[src/rtl/code_lock_param.sv]
// code_lock_param: parametrised digit-sequence lock with a run-time programmable code.
// After MAX_FAILS consecutive failed attempts, digit entry is locked out for
// LOCKOUT_CYCLES cycles. The lock can also relock automatically after
// AUTO_RELOCK cycles in OPEN.
//   clk, reset_n              : clock (rising edge), async active-low reset
//   digit_valid, digit        : entered digit strobe and value
//   relock                    : relock request (OPEN only)
//   prog_valid, prog_digit    : new-code digit strobe and value (OPEN only), digit 0 first
//   locked, lockout           : registered status
//   fail_pulse, prog_done     : one-cycle event pulses
//   digit_idx                 : digits matched so far in the current attempt
module code_lock_param #(
   parameter int unsigned DIGIT_W        = 4,
   parameter int unsigned CODE_LEN       = 6,
   parameter logic [CODE_LEN*DIGIT_W-1:0] DEFAULT_CODE = {4'h6, 4'h5, 4'h2, 4'h5, 4'h3, 4'h3},
   parameter int unsigned MAX_FAILS      = 3,
   parameter int unsigned LOCKOUT_CYCLES = 16,
   parameter int unsigned AUTO_RELOCK    = 0,
   localparam int unsigned IDX_W         = $clog2(CODE_LEN + 1)
) (
   input  logic               clk,
   input  logic               reset_n,
   input  logic               digit_valid,
   input  logic [DIGIT_W-1:0] digit,
   input  logic               relock,
   input  logic               prog_valid,
   input  logic [DIGIT_W-1:0] prog_digit,
   output logic               locked,
   output logic               lockout,
   output logic               fail_pulse,
   output logic               prog_done,
   output logic [IDX_W-1:0]   digit_idx
);

   localparam int unsigned FAIL_W = $clog2(MAX_FAILS + 1);
   localparam int unsigned LT_W   = $clog2(LOCKOUT_CYCLES + 1);
   localparam int unsigned RT_W   = (AUTO_RELOCK > 0) ? $clog2(AUTO_RELOCK + 1) : 1;
   localparam logic [IDX_W-1:0] LAST_IDX = IDX_W'(CODE_LEN - 1);

   typedef enum logic [1:0] {
      ENTRY   = 2'd0,
      OPEN    = 2'd1,
      LOCKOUT = 2'd2
   } state_t;

   state_t                           state, state_n;
   logic [IDX_W-1:0]                 idx_n;
   logic [FAIL_W-1:0]                fail_cnt, fail_cnt_n;
   logic [LT_W-1:0]                  lt, lt_n;
   logic [RT_W-1:0]                  rt, rt_n;
   logic [IDX_W-1:0]                 ptr, ptr_n;
   logic [CODE_LEN-1:0][DIGIT_W-1:0] code, code_n;
   logic [CODE_LEN-1:0][DIGIT_W-1:0] shadow, shadow_n;
   logic                             locked_n, lockout_n, fail_pulse_n, prog_done_n;

   always_ff @(posedge clk or negedge reset_n) begin
      if (!reset_n) begin
         state      <= ENTRY;
         digit_idx  <= '0;
         fail_cnt   <= '0;
         lt         <= '0;
         rt         <= '0;
         ptr        <= '0;
         code       <= DEFAULT_CODE;
         shadow     <= '0;
         locked     <= 1'b1;
         lockout    <= 1'b0;
         fail_pulse <= 1'b0;
         prog_done  <= 1'b0;
      end else begin
         state      <= state_n;
         digit_idx  <= idx_n;
         fail_cnt   <= fail_cnt_n;
         lt         <= lt_n;
         rt         <= rt_n;
         ptr        <= ptr_n;
         code       <= code_n;
         shadow     <= shadow_n;
         locked     <= locked_n;
         lockout    <= lockout_n;
         fail_pulse <= fail_pulse_n;
         prog_done  <= prog_done_n;
      end
   end

   always_comb begin
      state_n      = state;
      idx_n        = digit_idx;
      fail_cnt_n   = fail_cnt;
      lt_n         = lt;
      rt_n         = rt;
      ptr_n        = ptr;
      code_n       = code;
      shadow_n     = shadow;
      fail_pulse_n = 1'b0;
      prog_done_n  = 1'b0;

      case (state)
         ENTRY: begin
            if (digit_valid) begin
               if (digit == code[digit_idx]) begin
                  if (digit_idx == LAST_IDX) begin
                     state_n    = OPEN;
                     idx_n      = '0;
                     fail_cnt_n = '0;
                     rt_n       = RT_W'(AUTO_RELOCK);
                     ptr_n      = '0;
                  end else begin
                     idx_n = digit_idx + 1'b1;
                  end
               end else begin
                  // A mismatch restarts the attempt; the offending digit is consumed.
                  idx_n        = '0;
                  fail_pulse_n = 1'b1;
                  fail_cnt_n   = fail_cnt + 1'b1;
                  if (32'(fail_cnt) + 32'd1 >= MAX_FAILS) begin
                     state_n = LOCKOUT;
                     lt_n    = LT_W'(LOCKOUT_CYCLES);
                  end
               end
            end
         end

         LOCKOUT: begin
            // Leaving on the edge where the timer hits 0 keeps lockout high
            // for exactly LOCKOUT_CYCLES cycles.
            if (lt <= LT_W'(1)) begin
               state_n    = ENTRY;
               lt_n       = '0;
               fail_cnt_n = '0;
               idx_n      = '0;
            end else begin
               lt_n = lt - 1'b1;
            end
         end

         OPEN: begin
            if (relock) begin
               state_n = ENTRY;
               ptr_n   = '0;
            end else if (AUTO_RELOCK != 0 && rt == RT_W'(1)) begin
               state_n = ENTRY;
               rt_n    = '0;
               ptr_n   = '0;
            end else begin
               if (AUTO_RELOCK != 0) rt_n = rt - 1'b1;
               if (prog_valid) begin
                  shadow_n[ptr] = prog_digit;
                  if (ptr == LAST_IDX) begin
                     // Commit the whole code in one edge, including the final digit.
                     code_n      = shadow_n;
                     prog_done_n = 1'b1;
                     ptr_n       = '0;
                  end else begin
                     ptr_n = ptr + 1'b1;
                  end
               end
            end
         end

         default: begin
            state_n = ENTRY;
            idx_n   = '0;
         end
      endcase

      locked_n  = (state_n != OPEN);
      lockout_n = (state_n == LOCKOUT);
   end

endmodule

[config.mk]
export PLATFORM = asap7
export DESIGN_NAME = code_lock_param
export DESIGN_NICKNAME = d
export VERILOG_FILES = /design/src/rtl/code_lock_param.sv
export SDC_FILE = /design/constraint.sdc
export NUM_CORES = 1
export LEC_CHECK = 0
export BUFFER_PORTS_ARGS = -buffer_cell BUFx2_ASAP7_75t_R
export CAP_MARGIN = 20
export CORE_MARGIN = 1
export CORE_UTILIZATION = 30
export CORNER = BC
export CTS_CLUSTER_DIAMETER = 8
export CTS_CLUSTER_SIZE = 12
export DETAILED_ROUTE_END_ITERATION = 7
export PLACE_DENSITY = 0.59
export SYNTH_ARGS = -nofsm -noshare
export SYNTH_HDL_FRONTEND = slang
export SYNTH_SLANG_ARGS = --single-unit
[constraint.sdc]
# times in ps, capacitances in fF
create_clock -name clk -period 410 [get_ports clk]
set_input_delay 41 -clock clk [delete_from_list [all_inputs] [get_ports clk]]
set_output_delay 41 -clock clk [all_outputs]
set_load 5 [all_outputs]
# [Yosys cells after proc, flatten, opt, wreduce, memory -nomap -nowiden]
# Cells that the tools add are included.
[op_classes] addsub=5 muxes=41 eq_ne=15 order_cmp=5 reduce_logical=10 bitwise=2
[ops] cell="two-way mux 3 bit" count=10
[ops] cell="bitwise mux 24 bit" count=1
[ops] cell="two-way mux 2 bit" count=10
[ops] cell="two-way mux 5 bit" count=4
[ops] cell="binary-select mux 4 bit (select 3 bit)" count=1
[ops] cell="demux 4 bit (select 3 bit)" count=1
[ops] cell="!= test 2 bit, second input constant" count=6
[ops] cell="AND reduction 4 bit" count=3
[ops] cell="case mux 5 bit (2 select lines)" count=1
[ops] cell="case mux 3 bit (3 select lines)" count=1
[ops] cell="less-than comparator 3 x 4 -> 1 bit, second input constant" count=2
[ops] cell="two-way mux 4 bit" count=2
[ops] cell="two-way mux 1 bit" count=7
[ops] cell="adder 3 x 1 -> 3 bit, second input constant" count=2
[ops] cell="equality test 3 bit, second input constant" count=2
[ops] cell="!= test 3 bit, second input constant" count=2
[ops] cell="case mux 2 bit (3 select lines)" count=1
[ops] cell="case mux 3 bit (2 select lines)" count=1
[ops] cell="AND reduction 3 bit" count=2
[ops] cell="less-or-equal comparator 5 x 1 -> 1 bit, second input constant" count=1
[ops] cell="AND reduction 5 bit" count=1
[ops] cell="subtractor 5 x 1 -> 5 bit, second input constant" count=1
[ops] cell="equality test 2 bit, second input constant" count=2
[ops] cell="equality test 4 bit" count=1
[ops] cell="11 further kinds" count=13
[word_totals] word_cells=99 ff_bits=67 in_bits=13 output_inout_bits=7

# [Longest topological paths before layout]
# Gate-level depths: netlist (run 1).
[depth] word_depth=7 mapped_depth=11

# [Least setup slack after synthesis (run 1)]
# No wires, ideal clock.
[synth_path] path_kind="register to register" start="register digit_idx[0]" end="register lt[1]" stages_incl_launch_ff=12 n_path_buf=3 setup_time_ps=15.3 setup_slack_ps=152.5 arrival_ps=242.3 path_cell_list="DFFASRHQNx1 > BUFx6f > INVx3 > BUFx12f > AO21x1 > XNOR2x2 > OA21x2 > OR4x1 > OR2x6 > BUFx12f > OA211x2 > OAI22x1"
[synth_between] elab_chain_cells=5
[synth_lines] item="start, declared" line="32" rtl="output logic [IDX_W-1:0] digit_idx"
[synth_lines] item="start signal, assigned" line="72" rtl="digit_idx <= idx_n;"
[synth_lines] item="binary-select mux 4 bit (select 3 bit)" line="101" rtl="if (digit == code[digit_idx]) begin"
[synth_lines] item="two-way mux 4 bit (not written as such)" line="101"
[synth_lines] item="equality test 4 bit" line="101"
[synth_lines] item="!= test 2 bit (no source line)"
[synth_lines] item="AND reduction 4 bit (no source line)"
[synth_lines] item="end signal, assigned" line="74" rtl="lt <= lt_n;"
[synth_lines] item="end, declared" line="49" rtl="logic [LT_W-1:0] lt, lt_n;"
# No other way between the ends. The select of a mux whose other input is x is not followed.
# A chain may end at the register's enable or synchronous reset.

# [Worst setup path after layout (run 1)]
[layout_path] start="register digit_idx[0]" end="register digit_idx[2]"
[layout_between] elab_chain_cells=6
[layout_lines] item="binary-select mux 4 bit (select 3 bit)" line="101"
[layout_lines] item="two-way mux 4 bit (not written as such)" line="101"
[layout_lines] item="equality test 4 bit" line="101"
[layout_lines] item="two-way mux 3 bit (*)" line="101"
[layout_lines] item="two-way mux 3 bit (*)" line="100" rtl="if (digit_valid) begin"
[layout_lines] item="case mux 3 bit (3 select lines) (*)" line="98" rtl="case (state)"
# Every way passes the cells marked *; elsewhere a longest branch is shown, timed or not. The select of a mux whose other input is x is not followed.

==> reports/results.tsv, run 1 <==
metric	value	unit
synth_common_cells	DFFASRHQNx1, AO21x1, NAND2x1	
clock_latency	49	ps
synth_comb_area_leader	simple AND/OR/NAND/NOR gates	
drt_iter0_drc	76	
fin_nets	396	
grt_pass1_wl	1370	um
die_h	14.7	um
cts_hold_buf	0	
synth_most_common_cell	DFFASRHQNx1	
yosysWarnings	1	
grt_pass1_vias	2747	
slowest_stage	DFFASRHQNx1	
vias	3103	
crit_arrival	331	ps
synth_area_leaders	DFFASRHQNx1, AO21x1, AOI21x1	
ys_async_sr_fraction	100	%
avgSynthCellArea	0.153	um^2
post-route-period-util	72.7	%
yosysTopAreaCellShare	48.8	%
layout_min_cycle_time	298	ps
hp-start	relock	
postSynthCellCount	314	
dieArea	215	um^2
cts_buffers	9	
h-tree-depth	3	
synth_compound_area_share	20.1	%
cts_setup_buffers	0	
post_cts_resized	0	
rrSetupSlack	112	ps
synth_seq_cells	62	
finalPower	0.000588	W
start_util	30.7	%
cts_tree	done	
synthAdderAreaFrac	0	%
cp_slowest_stage_delay	88	ps
viasPerCell	6.46	
p_leak	28.7	nW
first_pass_iters	4	
worstSetupStartpointType	register	
rr_endpoint	digit_idx[2]	
diodes	0	
crit_fanout	20	
hpwl	614	um
slew_violations	0	
port_buffers	19	
routedWlPerCell	1.75	um
final_util	34.7	%
peakVddDrop	0.00254	V
fmax	3360	MHz
critical_path_class	register to register	
max-clock-path-buffers	2	
finClkSkew	5.23	ps
drcViolationCount	0	
syn_area	48.2	um^2
r2r_cells	8	
gp_congestion	0.539	
relSlewSlack	29.1	%
coreArea	157	um^2
yosys.area.top_type	DFFASRHQNx1	
clk_pin_slew_worst_paths	17	ps
drt_wl_total	842	um
status	finished, final reports clean	
fp-row-count	46	
drv_cap	0	
cp_num_buf_inv	1	
synth.distinct_cells	34	
crit_chain	INVx3 -> AO21x1 -> XNOR2x2 -> AO22x1 -> OR4x1 -> OR2x6 -> OR4x1 -> OAI22x1	
fin_setup_tns	0	ps
postRouteAntennaNets	0	
synth_simple_gate_area_share	20.2	%
ioPinCount	20	
cp.required	443	ps
synth-xor-area-share	4.00	%
grt_max_degree	63	
rsz0062_at_grt	no	
cp-end-kind	register	
die_x	14.7	um
worst_slew_pin_slew	227	ps
hold_class	input port to register	
synthFlopType	DFFASRHQNx1	
ctsRootBufferMaster	BUFx4	
grt_usage	4.98	%
hold_viol	0	
setup_viol	0	
critPathTopFamily	simple AND/OR/NAND/NOR gates	
grt_overflow	0	
whs_endpoint	state[0]	
worstReg2RegStart	digit_idx[0]	
power_density	10800	mW/mm^2
areaGrowthSynthToFinish	13.2	%
seq_area_frac_synth	48.8	%
cp_common_cell	OR4x1	
regArea	23.5	um^2
n_fill_cell	774	
numClockSinks	62	
multi_input_area	21.3	um^2
layout-drive-gt1-share	23.5	%
hold_depth	2	
registers in the layout, summed over array words and instances, names as in the netlist:
name and cells:
fail_cnt 2, lockout 1, locked 1, digit_idx 3, code 24, fail_pulse 1
lt 5, shadow 20, prog_done 1, state 1, ptr 3
layer usage:
layer / global-route usage (%) / routed length, um / up-vias
M7: 0 / 0 / -
M6: 0 / 0 / 0
M5: 2.02 / 27 / 0
M4: 1.60 / 51 / 22
M3: 9.16 / 392 / 105
M2: 11.8 / 369 / 1808
M1: - / - / 1168
how the worst max path moves through the flow:
stage / startpoint / to / cells after the start
floorplan: digit_idx[0] / lt[1] / 11
global placement: digit_idx[0] / digit_idx[1] / 8
detailed placement: digit_idx[0] / digit_idx[1] / 8
CTS: digit_idx[0] / digit_idx[1] / 8
global route: digit_idx[0] / digit_idx[2] / 8
finish: digit_idx[0] / digit_idx[2] / 8
area by class of cell:
class                      count  area share, %
inverter                      25           2.09
clock buffer                  10           2.11
tie                           62           4.97
tap                           92           4.92
multi-input combinational    203           39.1
clock inverter                 6          0.989
timing repair buffer          20           2.70
sequential                    62           43.1
worst reg2reg max path, stage delays in order (launching register included):
cell	delay, ps
DFFASRHQNx1	88
INVx3	32
AO21x1	21
XNOR2x2	25
AO22x1	17
OR4x1	29
OR2x6	27
OR4x1	35
OAI22x1	12
logic make-up after synthesis:
logic type             after synthesis
AO/OA/AOI/OAI                       89
XOR/XNOR                            12
buffers and inverters               48
flip-flops                          62
other                                1
AND/OR/NAND/NOR                    102
metrics by stage:
step	std cells	setup slack (ps)	cell area [um^2]	hold slack, ps
finish	480	112	54.5	6.64
global route	480	104	54.5	3.90
CTS	480	112	54.5	5.14
detailed placement	464	113	52.8	38.9
global placement	464	118	52.8	38.6
floorplan	375	152	50.8	15.2
layout by cell type (no fill, tap or decap), types with 3 or more instances in the layout:
cell,instances
INVx1,23
OAI21x1,7
XOR2x2,4
OR4x1,7
NOR2x1,17
OA211x2,5
NAND2x1,25
AOI21x1,20
AO221x1,3
OAI22x1,5
DFFASRHQNx1,62
AND3x1,6
OA21x2,15
XNOR2x2,8
BUFx2,19
BUFx4,9
OR3x1,4
AND2x2,18
AND4x1,5
TIEHIx1,62
AO21x1,29
AND5x1,16
INVx4,3
power by group:
group	internal, W	switching, W	leakage [nW]
sequential	0.000222	0.0000359	7.67
combinational	0.0000692	0.0000885	19.7
clock	0.0000783	0.0000949	1.32
(Power assumes the default switching activity.)
==> inputs of run 2 (changes only) <==
Clock period 410 ps to 284 ps, I/O delays scaled along.
==> reports/results.tsv, run 2 (same netlist as run 1, synthesis figures left out) <==
metric	value	unit
layout_min_cycle_time	263	ps
power_density	15700	mW/mm^2
grt_usage	5.39	%
cp-end-kind	register	
ioPinCount	20	
viasPerCell	6.53	
coreArea	157	um^2
p_leak	29.7	nW
cp_slowest_stage_delay	47	ps
post-route-period-util	92.8	%
regMostFlops	code	
cp_common_cell	OR4x1	
areaGrowthSynthToFinish	15.0	%
reg_top3	code (24), shadow (20), lt (5)	
dr_wl_m3	414	um
wl_m2	387	um
cts_tree	done	
hold_class	input port to register	
vias	3185	
fmax	3800	MHz
worst_slew_pin_slew	129	ps
grt_pass1_wl	1470	um
die_x	14.7	um
first_pass_iters	4	
largest_reg_flops	24	
crit_fanout	19	
worstSetupStartpointType	register	
slowest_stage	DFFASRHQNx1	
grt_overflow	0	
peakVddDrop	0.00316	V
setup_viol	0	
drcViolationCount	0	
cts_buffers	9	
hpwl	643	um
fp-row-count	46	
drv_cap	0	
clock_latency	47	ps
wl_m4	55	um
die_h	14.7	um
crit_chain	BUFx6f -> INVx3 -> AO21x1 -> XNOR2x2 -> OA21x2 -> OR4x1 -> OR2x6 -> OR4x1 -> OAI22x1	
ctsRootBufferMaster	BUFx4	
h-tree-depth	3	
max-clock-path-buffers	2	
layout-drive-gt1-share	25.0	%
dpl.cell_count	469	
status	finished, final reports clean	
relSlewSlack	59.7	%
final_cell_mix	DFFASRHQNx1, TIEHIx1, AO21x1, NAND2x1	
clk_pin_slew_worst_paths	17	ps
fin_setup_tns	0	ps
fin_nets	405	
diodes	0	
dieArea	215	um^2
hold_viol	0	
routedWlPerCell	1.81	um
port_buffers	19	
gp_congestion	0.544	
slew_violations	0	
rsz0062_at_grt	no	
postRouteAntennaNets	0	
finClkSkew	3.49	ps
grt_max_degree	35	
critical_path_class	register to register	
cp.required	318	ps
start_util	30.7	%
numClockSinks	62	
crit_arrival	297	ps
drt_iter0_drc	131	
fin_cells	488	
drt_wl_total	883	um
grt_pass1_vias	2884	
run 2: power by group:
group          total, W  switching, W  internal, W
logic          0.000249      0.000143     0.000106
registers      0.000358     0.0000386     0.000319
clock network  0.000261      0.000129     0.000131
total          0.000868      0.000312     0.000556
run 2: worst max-delay path, delay by kind of cell (launching register included):
kind / cells / cell delay [ps]
AO/OA/AOI/OAI: 3 / 45
flip-flops: 1 / 47
AND/OR/NAND/NOR: 3 / 91
XOR/XNOR: 1 / 25
buffers and inverters: 2 / 37
run 2: routing by layer:
| layer | GRT usage, % | vias to the layer above | share of wire (%) |
|---|---|---|---|
| M7 | 0 | - | 0 |
| M6 | 0 | 0 | 0 |
| M5 | 2.11 | 0 | 2.9 |
| M4 | 1.58 | 24 | 6.2 |
| M3 | 9.66 | 120 | 47 |
| M2 | 13.2 | 1856 | 44 |
| M1 | - | 1185 | - |
run 2: final timing paths:
| path | cells past startpoint | from | to | slack [ps] |
|---|---|---|---|---|
| max | 9 | digit_idx[0] | digit_idx[1] | 21 |
| min | 2 | prog_digit[0] | shadow[16] | 3 |
| max in group asynchronous | 3 | reset_n | shadow[3] | 194 |
| min in group asynchronous | 2 | reset_n | prog_done | 11 |
| min reg2reg | 1 | code[21] | code[21] | 39 |
| max reg2reg | 9 | digit_idx[0] | digit_idx[1] | 21 |
run 2: cell type report:
type | count | area (um^2)
clock inverter | 4 | 0.350
clock buffer | 11 | 1.39
timing repair buffer | 29 | 2.26
fill | 767 | 102
multi-input combinational | 203 | 21.3
sequential | 62 | 23.5
tap | 92 | 2.68
inverter | 25 | 1.14
tie | 62 | 2.71
run 2: timing repair:
item,in CTS,in global routing
hold buffers,1,3
setup buffers,0,0
endpoints found under the hold margin,1,3
resized for setup,0,0
run 2: per-stage QoR:
step	setup WS (ps)	area, um^2	hold WS, ps	utilization (%)	power, W
floorplan	26.5	50.8	2.61	-	0.000589
CTS	22.8	55.1	0.633	35.1	0.000870
detailed placement	23.8	53.3	38.9	34.0	0.000614
global route	13.7	55.4	0.731	35.3	0.000897
global placement	27.5	53.3	38.7	34.0	0.000611
finish	20.6	55.4	3.30	35.3	0.000868
